### src/rtl/rs_encoder_if.sv
// rtl/rs_encoder_if.sv - message-in / codeword-out stream bundle for rs_encoder
interface rs_encoder_if;
  logic [7:0] in_data;
  logic       in_valid;
  logic       in_ready;
  logic [7:0] out_data;
  logic       out_valid;
  logic       out_ready;
  logic       out_parity;
  logic       out_last;

  modport master (
    output in_data, in_valid, out_ready,
    input  in_ready, out_data, out_valid, out_parity, out_last
  );

  modport slave (
    input  in_data, in_valid, out_ready,
    output in_ready, out_data, out_valid, out_parity, out_last
  );
endinterface

### src/rtl/rs_encoder.sv
// rtl/rs_encoder.sv - systematic RS(K+6,K) encoder over GF(2^8), t = 3
module multiply (
  input  logic [7:0] a,
  input  logic [7:0] b,
  output logic [7:0] y
);
  logic [7:0] acc;
  logic [7:0] sh;

  // Shift-and-add product, reducing by x^8+x^4+x^3+x^2+1 whenever the shifted operand overflows
  always_comb begin
    acc = 8'h00;
    sh  = a;
    for (int i = 0; i < 8; i++) begin
      if (b[i]) acc = acc ^ sh;
      sh = {sh[6:0], 1'b0} ^ (sh[7] ? 8'h1D : 8'h00);
    end
    y = acc;
  end
endmodule

module rs_encoder #(
  parameter int K = 249
) (
  input logic         clk,
  input logic         rst_n,
  rs_encoder_if.slave bus
);
  localparam logic [0:0] ST_MSG   = 1'b0;
  localparam logic [0:0] ST_PAR   = 1'b1;
  localparam logic [7:0] MSG_LAST = 8'(K - 1);

  logic [0:0] state;
  logic [7:0] msg_cnt;
  logic [2:0] par_cnt;
  logic [7:0] r5, r4, r3, r2, r1, r0;
  logic [7:0] fb;
  logic [7:0] p5, p4, p3, p2, p1, p0;
  logic       free;

  // The output register can take a new byte when empty or being drained this cycle
  assign free         = !bus.out_valid || bus.out_ready;
  assign bus.in_ready = (state == ST_MSG) && free;

  // Feedback of the divider: incoming message byte plus the top remainder byte
  assign fb = bus.in_data ^ r5;

  // Constant-coefficient taps of g(x) = x^6 + 3F x^5 + 01 x^4 + DA x^3 + 20 x^2 + E3 x + 26
  multiply u_g5 (.a(fb), .b(8'h3F), .y(p5));
  multiply u_g4 (.a(fb), .b(8'h01), .y(p4));
  multiply u_g3 (.a(fb), .b(8'hDA), .y(p3));
  multiply u_g2 (.a(fb), .b(8'h20), .y(p2));
  multiply u_g1 (.a(fb), .b(8'hE3), .y(p1));
  multiply u_g0 (.a(fb), .b(8'h26), .y(p0));

  // Message pass-through with LFSR division, then parity drain; everything freezes on a stall
  always_ff @(posedge clk or negedge rst_n) begin
    if (!rst_n) begin
      state          <= ST_MSG;
      msg_cnt        <= 8'd0;
      par_cnt        <= 3'd0;
      r5             <= 8'h00;
      r4             <= 8'h00;
      r3             <= 8'h00;
      r2             <= 8'h00;
      r1             <= 8'h00;
      r0             <= 8'h00;
      bus.out_data   <= 8'h00;
      bus.out_valid  <= 1'b0;
      bus.out_parity <= 1'b0;
      bus.out_last   <= 1'b0;
    end else if (free) begin
      if (state == ST_MSG) begin
        if (bus.in_valid) begin
          bus.out_data   <= bus.in_data;
          bus.out_valid  <= 1'b1;
          bus.out_parity <= 1'b0;
          bus.out_last   <= 1'b0;
          r5 <= r4 ^ p5;
          r4 <= r3 ^ p4;
          r3 <= r2 ^ p3;
          r2 <= r1 ^ p2;
          r1 <= r0 ^ p1;
          r0 <= p0;
          if (msg_cnt == MSG_LAST) begin
            msg_cnt <= 8'd0;
            state   <= ST_PAR;
          end else begin
            msg_cnt <= msg_cnt + 8'd1;
          end
        end else begin
          bus.out_valid <= 1'b0;
        end
      end else begin
        // Shifting zeros in leaves r5..r0 cleared after the sixth byte
        bus.out_data   <= r5;
        bus.out_valid  <= 1'b1;
        bus.out_parity <= 1'b1;
        bus.out_last   <= (par_cnt == 3'd5);
        r5 <= r4;
        r4 <= r3;
        r3 <= r2;
        r2 <= r1;
        r1 <= r0;
        r0 <= 8'h00;
        if (par_cnt == 3'd5) begin
          par_cnt <= 3'd0;
          state   <= ST_MSG;
        end else begin
          par_cnt <= par_cnt + 3'd1;
        end
      end
    end
  end
endmodule

### src/flat_wrapper.sv
// flat-port wrapper written by rule: the top's interface ports become plain ports
module rs_encoder_flat 
#(
  parameter int K = 249
)
  (clk, rst_n, bus_in_data, bus_in_valid, bus_out_ready, bus_in_ready, bus_out_data, bus_out_valid, bus_out_parity, bus_out_last);
  rs_encoder_if bus_i ();
  input logic clk;
  input logic rst_n;
  input wire logic [$bits(bus_i.in_data)-1:0] bus_in_data;
  input wire logic [$bits(bus_i.in_valid)-1:0] bus_in_valid;
  input wire logic [$bits(bus_i.out_ready)-1:0] bus_out_ready;
  output wire logic [$bits(bus_i.in_ready)-1:0] bus_in_ready;
  output wire logic [$bits(bus_i.out_data)-1:0] bus_out_data;
  output wire logic [$bits(bus_i.out_valid)-1:0] bus_out_valid;
  output wire logic [$bits(bus_i.out_parity)-1:0] bus_out_parity;
  output wire logic [$bits(bus_i.out_last)-1:0] bus_out_last;
  assign bus_i.in_data = bus_in_data;
  assign bus_i.in_valid = bus_in_valid;
  assign bus_i.out_ready = bus_out_ready;
  assign bus_in_ready = bus_i.in_ready;
  assign bus_out_data = bus_i.out_data;
  assign bus_out_valid = bus_i.out_valid;
  assign bus_out_parity = bus_i.out_parity;
  assign bus_out_last = bus_i.out_last;
  rs_encoder #(.K(K)) u_core (.clk(clk), .rst_n(rst_n), .bus(bus_i));
endmodule
### config.mk
export PLATFORM = ihp-sg13g2
export DESIGN_NAME = rs_encoder_flat
export DESIGN_NICKNAME = d
export VERILOG_FILES = /design/src/rtl/rs_encoder_if.sv /design/src/rtl/rs_encoder.sv /design/src/flat_wrapper.sv
export SDC_FILE = /design/constraint.sdc
export NUM_CORES = 1
export LEC_CHECK = 0
export BUFFER_PORTS_ARGS = -buffer_cell sg13g2_buf_2
export CAP_MARGIN = 10
export CELL_PAD_IN_SITES_DETAIL_PLACEMENT = 2
export CELL_PAD_IN_SITES_GLOBAL_PLACEMENT = 2
export CORE_AREA = 18 18 154 157
export CTS_CLUSTER_SIZE = 8
export DETAILED_ROUTE_END_ITERATION = 10
export DIE_AREA = 0 0 172 175
export MAX_ROUTING_LAYER = Metal4
export PLACE_DENSITY = 0.9
export SYNTH_ARGS = -nofsm -noshare
export SYNTH_HDL_FRONTEND = slang
export SYNTH_SLANG_ARGS = --single-unit
### constraint.sdc
create_clock -name clk -period 1.89 [get_ports clk]
set_clock_uncertainty 0.1 [all_clocks]
set_input_delay 0.0945 -clock clk [delete_from_list [all_inputs] [get_ports clk]]
set_output_delay 0.0945 -clock clk [all_outputs]
set_load 0.02 [all_outputs]
Yosys cells after proc, flatten, opt, wreduce, memory -nomap -nowiden:

Index checks and enable logic that the tools add are counted.

* word-level logic and storage cells: 84
* register bits: 71
* input port bits: 12
* output and inout bits: 12

* multiplexer cells: 32
* reductions and logical operators: 7
* bitwise operators: 28
* add/subtract/negate cells: 2
* equality and inequality tests: 2

Operators by type and width (number)
* $xor A8 B8 Y8: 21
* $mux W8: 15
* $xor A8 B5 Y8: 6
* $mux W5: 7
* $mux W1: 9
* $add A8 B1 Y8 const B: 1
* $eq A8 B8 Y1 const B: 1
* $reduce_and A2 Y1: 2
* $add A3 B1 Y3 const B: 1
* $eq A3 B3 Y1 const B: 1
* $mux W3: 1
* $reduce_and A3 Y1: 1
* $reduce_bool A2 Y1: 1
* $logic_and A1 B1 Y1: 1
* $logic_not A1 Y1: 1
* $logic_or A1 B1 Y1: 1
* $not A1 Y1: 1

Depth between registers and ports, before layout:

Gate-level depths: netlist of the first run.

* depth after elaboration: 19
* depth in mapped cells: 8
* gate-level depth less buffers: 6

Modules after synthesis:

A second synthesis of the first run with hierarchy kept.

* cells, all modules: 1476
* area, all modules: 18826.6 um^2

Modules (own cells, without submodules)
* multiply (u_core.u_g0 ...): seq. area each 0.0 um^2, instances 5, area each 2068.2 um^2, cells an instance 185
* rs_encoder: seq. area each 3478.2 um^2, instances 1, area each 6402.7 um^2, cells an instance 365
* multiply (u_core.u_g5): seq. area each 0.0 um^2, instances 1, area each 2082.8 um^2, cells an instance 186

Worst setup path before layout of the first run:

OpenSTA, ideal clock, no wires.

* path kind: register to register
* start: reg u_core.r5[2]
* end: reg u_core.r5[6]
* period minus slack after synthesis: 1.614 ns
* cell stages (with the launch flop): 7
* slack: 0.276 ns
* buffers on the path: 0
* setup time: 0.122 ns
* data arrival time: 1.392 ns
* required time: 1.668 ns
* cell sequence: dfrbpq_1 > xnor2_1 > xnor2_1 > xnor2_1 > xor2_1 > xnor2_1 > mux2_1

* word-level cells in the longest chain between the ends: 10

Ends and longest elaborated chain
* from (decl): RTL line rs_encoder.sv:36 `logic [7:0] r5, r4, r3, r2, r1, r0;`
* from (signal assigned): RTL line rs_encoder.sv:79 `r5 <= r4 ^ p5;`
* from (signal assigned): RTL line rs_encoder.sv:100 `r5 <= r4;`
* $xor A8 B8 Y8: RTL line rs_encoder.sv:46 `assign fb = bus.in_data ^ r5;`
* $xor A8 B5 Y8 (4 in series): RTL line rs_encoder.sv:16 `sh = {sh[6:0], 1'b0} ^ (sh[7] ? 8'h1D : 8'h00);`
* $xor A8 B8 Y8 (2 in series): RTL line rs_encoder.sv:15 `if (b[i]) acc = acc ^ sh;`
* $xor A8 B8 Y8: RTL line rs_encoder.sv:79
* $mux W8: RTL line rs_encoder.sv:74 `if (bus.in_valid) begin`
* $mux W8: RTL line rs_encoder.sv:73 `if (state == ST_MSG) begin`

Every way passes these cells. The select of a mux whose other input is x is not followed.
A chain may end at the register's enable or synchronous reset.

Worst setup path after layout of the first run:

* start: reg u_core.r5[3]
* end: reg u_core.r3[4]

* word-level cells in the longest chain between the ends: 13
* elaborated cells between the ends (all ways): 16
* classes of those cells: 3 x mux; 13 x bitwise

Ends and longest elaborated chain
* $xor A8 B8 Y8 *: RTL line rs_encoder.sv:46
* $xor A8 B5 Y8 *: RTL line rs_encoder.sv:16
* $xor A8 B5 Y8 (3 in series): RTL line rs_encoder.sv:16
* $mux W5
* $xor A8 B5 Y8 (2 in series)
* $xor A8 B8 Y8 (on tied branches): RTL line rs_encoder.sv:15, rs_encoder.sv:16
* $xor A8 B8 Y8 *: RTL line rs_encoder.sv:15
* $xor A8 B8 Y8 *: RTL line rs_encoder.sv:81 `r3 <= r2 ^ p3;`
* $mux W8 *: RTL line rs_encoder.sv:74
* $mux W8 *: RTL line rs_encoder.sv:73
* to (signal assigned): RTL line rs_encoder.sv:81
* to (signal assigned): RTL line rs_encoder.sv:102 `r3 <= r2;`
* to (decl): RTL line rs_encoder.sv:36

Every way passes the cells marked *; elsewhere a longest branch is shown, timed or not. The select of a mux whose other input is x is not followed.

==> qor.csv, run 1 <==
metric,value,unit
status,"complete, but fails checks",
failing checks,max-fanout violations,
H-tree depth,4,
WL/cell,35.6,um
CTS Buf Count,17,
Leak,0.657,uW
DR iter-0 viols,241,
Clock transition at path regs,40,ps
Final Critical Period,1820,ps
Max Cap Viol,0,
Synth Register Bits,71,
Slew Limit Fails,0,
dpl cells,510,
worst hold path class,flip-flop to flip-flop,
Mean Syn Cell Area,16.1,um2
max-fanout violation count,1,
syn_nets,473,
layout cell share with drive strength beyond 1,8.11,%
die area,0.0301,mm2
dpl hpwl,12200,um
Worst-Skew Late Latency,350,ps
TritonRoute pass-1 iters,4,
reg2reg setup slack,70,ps
Die Width,172,um
Row Count,36,
drt via density,6.88,
number of global-route vias before repair,3950,
Setup TNS,0,ps
post-synth top area share,46.9,%
Non-Filler Instances,555,
largest cells by area after synthesis,"dfrbpq_1 (47%), xnor2_1 (16%), o21ai_1 (6.4%)",
antenna violations before repair,0,
sequential cell area fraction in the yosys report,46.9,%
routability cong.,0.548,
CTS sink count,71,
max_slew headroom,83.0,%
Critical Path Source Type,flip-flop,
diode count,0,
# port buffers,23,
register area,0.00348,mm2
Mapped Area,0.00741,mm2
GR Overflow Total,0,
Multi-input gate area,0.00361,mm2
TritonCTS clock tree,done,
Ports,24,
# fillers,1200,
Post-Synthesis Cells,461,
crit share post-route,96.5,%
initial core utilization,40.2,%
Synth cell types,27,
Remaining DRCs,0,
"Setup violations, final",0,
Worst-Margin Slew,426,ps
first-pass GRT wire length,30700,um
Max VDD drop,19.5,mV
aggregate routed wire length,19800,um
Die Y,175,um
Fmax,0.548,GHz
Setup crit end kind,flip-flop,
GR Util All Layers,12.7,%
Tapcells,0,
CP Data Required Time,2000,ps
Clock Path Buffers,2,
"area leader, netlist",dfrbpq_1,
final hold vios,0,
Setup CP Type,flip-flop to flip-flop,
via count,3820,
CTS Root Cell,buf_4,
P per Cell Area,967,mW/mm2
CTS resizes,0,
largest net degree at the start of global routing,17,
Core Area,0.0184,mm2
unrepaired setup endpoints after global routing,yes,
WP data arrival,1940,ps
critical-path maximum fanout,6,
final net count,560,
synth warn,1,
area delta synth->final,14.6,%
DRT antenna net count,0,
[final timing paths]
path                                         from                     end  cells past startpoint
max                                  u_core.r5[3]            u_core.r3[4]                      7
min                        u_core.bus.out_data[1]  u_core.bus.out_data[1]                      2
max reg2reg                          u_core.r5[3]            u_core.r3[4]                      7
min reg2reg                u_core.bus.out_data[1]  u_core.bus.out_data[1]                      2
max in group asynchronous                   rst_n            u_core.r3[3]                      4
min in group asynchronous                   rst_n            u_core.r0[5]                      2
[synth_stat cells (all sizes together)]
cell type	n
nor3	6
a21oi	11
a22oi	10
or4	13
nand2b	5
nand3b	4
mux2	1
nor4	2
nand4	4
and3	1
inv	12
dfrbpq	71
o21ai	52
nand2	57
nor2b	5
buf	35
xnor2	82
a21o	4
nor2	31
and2	22
or2	1
xor2	10
and4	2
nand3	20
[power by group]
part	internal [uW]	total (uW)	switching, uW
registers	2870	3200	324
logic	1580	3870	2290
clock network	653	1150	494
total	5100	8210	3110
[stage by stage]
| step | setup WS, ps | power [uW] | util (%) | area, um2 | hold WS (ps) |
|---|---|---|---|---|---|
| 2_1_floorplan | 276 | 5710 | - | 7410 | 91.5 |
| 3_3_place_gp | 195 | 6430 | 42.4 | 7810 | 172 |
| 6_report | 66.4 | 8210 | 46.1 | 8500 | 182 |
| 3_5_place_dp | 50.8 | 6670 | 42.4 | 7810 | 175 |
| 5_1_grt | -29.7 | 8660 | 46.1 | 8500 | 210 |
| 4_1_cts | 11.1 | 7980 | 45.8 | 8440 | 185 |
[layout by cell type (no fill, tap or decap)]
master         synthesis  layout
inv_1                 12      21
or4_1                 12      12
a22oi_1               10      10
nor3_1                 6       6
xnor2_1               82      82
xor2_1                10      10
nor2_1                31      31
a21oi_1               11      11
a21o_1                 4       4
buf_4                  1       1
nand4_1                4       4
buf_8                  0      16
and3_1                 1       1
nor4_1                 2       2
nand3b_1               4       4
nand2_1               57      57
nand2b_1               5       5
and4_1                 2       2
buf_1                 33      64
nor2b_1                5       5
o21ai_1               52      52
dfrbpq_1              71      71
mux2_1                 1       1
dlygate4sd3_1          0      12
nand3_1               20      20
buf_2                  1      27
or2_1                  1       1
or4_2                  1       1
and2_1                22      22
[cells by family after synthesis]
logic type	Yosys count	synth area share [%]
and+or+nand+nor	173	20.5
xor gates and xnor gates	92	18.0
AOI/OAI and AO/OA	77	9.86
DFF	71	46.9
buffers and inverters	47	4.43
muxes	1	0.245
[cell type report]
class / count / area share, %
clock inverter: 9 / 0.577
inverter: 12 / 0.769
sequential: 71 / 40.9
timing repair buffer: 103 / 10.7
multi-input combinational: 343 / 42.5
clock buffer: 17 / 4.61
[worst max-delay path, cell delays in order, from the launching register on]
cell and delay [ps]:
dfrbpq_1 200, xnor2_1 350, xnor2_1 290, buf_1 280
xnor2_1 200, nor2_1 80, xnor2_1 110, o21ai_1 80
[what timing repair did]
| item | in CTS | in global routing |
|---|---|---|
| setup buffers | 0 | 7 |
| setup endpoints to repair | 0 | 6 |
| hold buffers | 12 | 0 |
| endpoints found under the hold margin | 12 | 0 |
[registers in the layout, summed over array words and instances (netlist names)]
signal,count
u_core.bus.out_valid,1
u_core.r4,8
u_core.bus.out_parity,1
u_core.r1,8
u_core.r3,8
u_core.bus.out_last,1
u_core.msg_cnt,8
u_core.state,1
u_core.bus.out_data,8
u_core.r5,8
u_core.r0,8
u_core.par_cnt,3
u_core.r2,8
[routing by layer]
| layer | vias to the layer above | routed length [um] | global-route usage, % |
|---|---|---|---|
| Metal1 | 1770 | - | - |
| Metal2 | 1905 | 11400 | 25.8 |
| Metal3 | 145 | 7170 | 11.6 |
| Metal4 | 0 | 1230 | 0.810 |
| Metal5 | - | 0 | - |
Power figures use the tool's default switching activity.
==> inputs of run 2 (changes only) <==
--- a/config.mk
+++ b/config.mk
@@ -15,6 +15,7 @@
 export DIE_AREA = 0 0 172 175
 export MAX_ROUTING_LAYER = Metal4
 export PLACE_DENSITY = 0.9
+export RECOVER_POWER = 50
 export SYNTH_ARGS = -nofsm -noshare
 export SYNTH_HDL_FRONTEND = slang
 export SYNTH_SLANG_ARGS = --single-unit
==> qor.csv, run 2 (synthesis gave the netlist of run 1 again) <==
metric,value,unit,change
Setup CP Type,flip-flop to flip-flop,,
worst r2r dst,u_core.r3[4],,
first-pass GRT wire length,30700,um,unchanged
Non-Filler Instances,555,,unchanged
final net count,560,,unchanged
crit share post-route,95.8,%,-0.65 points
Critical Path Sink,u_core.r3[4],,
Pwr Total,8190,uW,-0.30%
initial core utilization,40.2,%,unchanged
Core Area,0.0184,mm2,unchanged
Row Count,36,,unchanged
largest net degree at the start of global routing,17,,unchanged
critical-path maximum fanout,6,,unchanged
worst setup path start,u_core.r5[3],,
CP Data Required Time,2000,ps,about the same
Clock Path Buffers,2,,unchanged
worst r2r src,u_core.r5[3],,
Metal2 Routed Length,11200,um,-1.5%
failing checks,max-fanout violations,,
GR Util All Layers,12.7,%,unchanged
WL Metal4,1400,um,+14%
max-fanout violation count,1,,unchanged
Fmax,0.552,GHz,+0.68%
Ports,24,,unchanged
die area,0.0301,mm2,unchanged
aggregate routed wire length,19700,um,-0.29%
"Setup violations, final",0,,unchanged
Worst-Margin Slew,417,ps,-9.59 ps
Remaining DRCs,0,,unchanged
antenna violations before repair,0,,unchanged
Setup crit end kind,flip-flop,,
dpl cells,510,,unchanged
Final Critical Period,1810,ps,-12.3 ps
Leak,0.657,uW,about the same
dpl hpwl,12200,um,unchanged
worst hold path class,flip-flop to flip-flop,,
"most common cell after layout, fill and taps aside",xnor2_1,,
DR WL Metal3,7110,um,-0.77%
Slew Limit Fails,0,,unchanged
routability cong.,0.548,,unchanged
Critical Path Source Type,flip-flop,,
Max Cap Viol,0,,unchanged
diode count,0,,unchanged
GR Overflow Total,0,,unchanged
Worst-Skew Late Latency,340,ps,about the same
P per Cell Area,967,mW/mm2,about the same
Tapcells,0,,unchanged
number of global-route vias before repair,3950,,unchanged
final hold vios,0,,unchanged
most frequent cells in the layout,"xnor2_1 (82), buf_1 (78), dfrbpq_1 (71)",,
via count,3786,,-0.89%
register area,0.00348,mm2,unchanged
TritonRoute pass-1 iters,4,,unchanged
max_slew headroom,83.4,%,+0.38 points
Max VDD drop,19.4,mV,-0.72%
Die Width,172,um,unchanged
# port buffers,23,,unchanged
WL/cell,35.5,um,-0.29%
reg2reg setup slack,80,ps,about the same
layout cell share with drive strength beyond 1,5.59,%,-2.5 points
area delta synth->final,14.3,%,
drt via density,6.82,,-0.89%
Die Y,175,um,unchanged
CTS Root Cell,buf_4,,
unrepaired setup endpoints after global routing,yes,,
CTS sink count,71,,unchanged
CTS Buf Count,17,,unchanged
TritonCTS clock tree,done,,
Clock transition at path regs,40,ps,about the same
status,"complete, but fails checks",,
Multi-input gate area,0.00361,mm2,unchanged
DR iter-0 viols,204,,-15%
DRT antenna net count,0,,unchanged
WP data arrival,1930,ps,about the same
# fillers,1205,,+0.42%
H-tree depth,4,,unchanged
reg2reg path depth,7,,unchanged
[run 2: cell types whose count changed in the layout (fill, tap and decap cells not counted)]
cell | before | now
buf_1 | 64 | 78
buf_2 | 27 | 13
[run 2: report_power, final]
group | switching (uW) | internal (uW)
Sequential | 319 | 2870
Clock | 490 | 654
Combinational | 2280 | 1570
[run 2: final cells by class]
class                           instances  area share [%]
Clock buffer                           17            4.63
Clock inverter                          9           0.578
Inverter                               12           0.771
Multi-Input combinational cell        343            42.6
Sequential cell                        71            41.1
Timing Repair Buffer                  103            10.4
[run 2: worst min path at each step]
stage	startpoint	end	cells past startpoint
final	u_core.bus.out_data[1]	u_core.bus.out_data[1]	2
after global routing	u_core.par_cnt[0]	u_core.par_cnt[0]	1
after CTS	u_core.bus.out_data[1]	u_core.bus.out_data[1]	2
after detailed placement	u_core.bus.out_data[1]	u_core.bus.out_data[1]	2
after global placement	u_core.bus.out_data[1]	u_core.bus.out_data[1]	2
after floorplan	rst_n	u_core.bus.out_data[0]	0
[run 2: critical path, cell delays in order (launching register included)]
cell and delay [ps]:
dfrbpq_1 210, xnor2_1 350, xnor2_1 300, buf_1 270, xnor2_1 200, nor2_1 80
xnor2_1 100, o21ai_1 80
[run 2: repair_timing]
item,in CTS,in global routing
gates resized for setup,0,0
setup buffers,0,7
hold endpoints to repair,12,0
setup endpoints to repair,0,6
hold buffers,12,0
[run 2: stage by stage]
step                      cell area, um2  hold slack [ps]  utilization, %  setup slack (ps)  setup TNS, ps
after floorplan                     7410             91.5               -               276              0
after global placement              7810              172            42.4               195              0
after detailed placement            7810              175            42.4              50.8              0
after CTS                           8440              185            45.8              11.1              0
after global routing                8470              210            46.0             -29.7          -54.6
final                               8470              180            46.0              78.7              0
[run 2: metal layers]
metal / GRT usage [%] / share of wire (%)
Metal5: - / 0
Metal3: 11.6 / 36
Metal2: 25.8 / 57
Metal4: 0.810 / 7.1
==> inputs of run 3 (changes only) <==
--- a/config.mk
+++ b/config.mk
@@ -15,7 +15,7 @@
 export DIE_AREA = 0 0 172 175
 export MAX_ROUTING_LAYER = Metal4
 export PLACE_DENSITY = 0.9
-export RECOVER_POWER = 50
+export RECOVER_POWER = 25
 export SYNTH_ARGS = -nofsm -noshare
 export SYNTH_HDL_FRONTEND = slang
 export SYNTH_SLANG_ARGS = --single-unit
==> qor.csv, run 3 (synthesis gave the netlist of run 1 again) <==
metric,value,unit,change
status,"complete, but fails checks",,
failing checks,max-fanout violations,,
Worst-Skew Late Latency,340,ps,about the same
worst r2r src,u_core.r5[3],,
# fillers,1201,,-0.33%
Hold Path Sink,u_core.bus.out_data[1],,
crit share post-route,95.6,%,-0.23 points
CP max stage cell,xnor2_1,,
Final Critical Period,1810,ps,-4.28 ps
Row Count,36,,unchanged
H-tree depth,4,,unchanged
final hold vios,0,,unchanged
die area,0.0301,mm2,unchanged
CP peak stage delay,350,ps,about the same
reg2reg setup slack,80,ps,about the same
# port buffers,23,,unchanged
GR Util All Layers,12.7,%,unchanged
Fmax,0.553,GHz,+0.24%
Max VDD drop,19.5,mV,+0.30%
P per Cell Area,966,mW/mm2,-0.11%
WP data arrival,1920,ps,about the same
antenna violations before repair,0,,unchanged
TritonCTS clock tree,done,,
Clock Path Buffers,2,,unchanged
CP Data Required Time,2000,ps,about the same
WL/cell,35.6,um,+0.34%
Core Area,0.0184,mm2,unchanged
"most used cell, CP",xnor2_1,,
Critical Path Source Type,flip-flop,,
Hold Crit Depth,2,,unchanged
CTS Root Cell,buf_4,,
Slew Limit Fails,0,,unchanged
Setup CP Type,flip-flop to flip-flop,,
CTS resizes,0,,unchanged
max-fanout violation count,1,,unchanged
aggregate routed wire length,19800,um,+0.34%
worst r2r dst,u_core.r3[4],,
CTS sink count,71,,unchanged
Clock transition at path regs,40,ps,about the same
initial core utilization,40.2,%,unchanged
"Setup violations, final",0,,unchanged
via count,3813,,+0.71%
Die Width,172,um,unchanged
CTS Buf Count,17,,unchanged
largest net degree at the start of global routing,17,,unchanged
most frequent cells in the layout,"xnor2_1 (82), dfrbpq_1 (71), buf_1 (68)",,
Ports,24,,unchanged
Die Y,175,um,unchanged
TritonRoute pass-1 iters,4,,unchanged
Tapcells,0,,unchanged
final net count,560,,unchanged
reg2reg path depth,7,,unchanged
Setup TNS,0,ps,unchanged
max_slew headroom,83.3,%,about the same
crit path buf inv count,1,,unchanged
hold_sp,u_core.bus.out_data[1],,
Setup crit end kind,flip-flop,,
worst hold path class,flip-flop to flip-flop,,
final instance area,0.00849,mm2,+0.21%
dpl hpwl,12200,um,unchanged
"most common cell after layout, fill and taps aside",xnor2_1,,
critical-path maximum fanout,6,,unchanged
Max Cap Viol,0,,unchanged
area delta synth->final,14.5,%,
GR Overflow Total,0,,unchanged
Remaining DRCs,0,,unchanged
layout cell share with drive strength beyond 1,7.39,%,+1.8 points
Leak,0.657,uW,about the same
DR iter-0 viols,234,,+15%
routability cong.,0.548,,unchanged
drt via density,6.87,,+0.71%
number of global-route vias before repair,3950,,unchanged
dpl cell area,0.00781,mm2,unchanged
first-pass GRT wire length,30700,um,unchanged
unrepaired setup endpoints after global routing,yes,,
largest delay contributor family on the critical path,XOR/XNOR gates,,
diode count,0,,unchanged
DRT antenna net count,0,,unchanged
critical path cell sequence,xnor2_1 -> xnor2_1 -> buf_1 -> xnor2_1 -> nor2_1 -> xnor2_1 -> o21ai_1,,
Worst-Margin Slew,418,ps,+1.41 ps
## run 3: changes by cell type in the layout (fill, tap and decap cells not counted)
cell | previous run | this run
buf_1 | 78 | 68
buf_2 | 13 | 23
## run 3: worst max-delay path by stage
| stage | startpoint | to | slack (ps) | cells past startpoint |
|---|---|---|---|---|
| after global routing | u_core.r5[3] | u_core.r3[4] | -30 | 7 |
| final | u_core.r5[3] | u_core.r3[4] | 80 | 7 |
| after floorplan | u_core.r5[2] | u_core.r5[6] | 280 | 6 |
| after global placement | u_core.r5[4] | u_core.r5[0] | 190 | 6 |
| after detailed placement | u_core.r5[3] | u_core.r5[0] | 50 | 6 |
| after CTS | u_core.r5[1] | u_core.r1[6] | 10 | 6 |
## run 3: worst reg2reg max path, stage delays in order (launching register included)
cell,delay (ps)
dfrbpq_1,200
xnor2_1,350
xnor2_1,290
buf_1,280
xnor2_1,200
nor2_1,80
xnor2_1,100
o21ai_1,80
## run 3: power by group
part | internal, uW | total (uW) | switching (uW)
registers | 2870 | 3200 | 323
clock network | 653 | 1140 | 488
logic | 1580 | 3860 | 2280
total | 5100 | 8200 | 3090
## run 3: timing repair
| action | CTS | global route |
|---|---|---|
| endpoints found under the hold margin | 12 | 0 |
| endpoints found under the setup margin | 0 | 6 |
| setup buffers | 0 | 7 |
| hold buffers | 12 | 0 |
## run 3: metal layers
metal   vias to the layer above  routed length [um]  global-route usage, %
Metal1                     1771                   -                      -
Metal5                        -                   0                      -
Metal3                      142                7140                   11.6
Metal4                        0                1300                  0.810
Metal2                     1900               11300                   25.8
## run 3: cell type report
type / instances / area, um2 / area share (%)
Clock buffer: 17 / 392 / 4.62
Clock inverter: 9 / 49.0 / 0.577
Inverter: 12 / 65.3 / 0.769
Multi-Input combinational cell: 343 / 3610 / 42.5
Sequential cell: 71 / 3480 / 41.0
Timing Repair Buffer: 103 / 898 / 10.6
## run 3: metrics by stage
| stage | setup slack (ps) | cells | utilization (%) | total power [uW] | hold slack (ps) |
|---|---|---|---|---|---|
| floorplan | 276 | 461 | - | 5710 | 91.5 |
| global placement | 195 | 510 | 42.4 | 6430 | 172 |
| detailed placement | 50.8 | 510 | 42.4 | 6670 | 175 |
| CTS | 11.1 | 548 | 45.8 | 7980 | 185 |
| global route | -29.7 | 555 | 46.1 | 8660 | 210 |
| finish | 83.0 | 555 | 46.1 | 8200 | 182 |
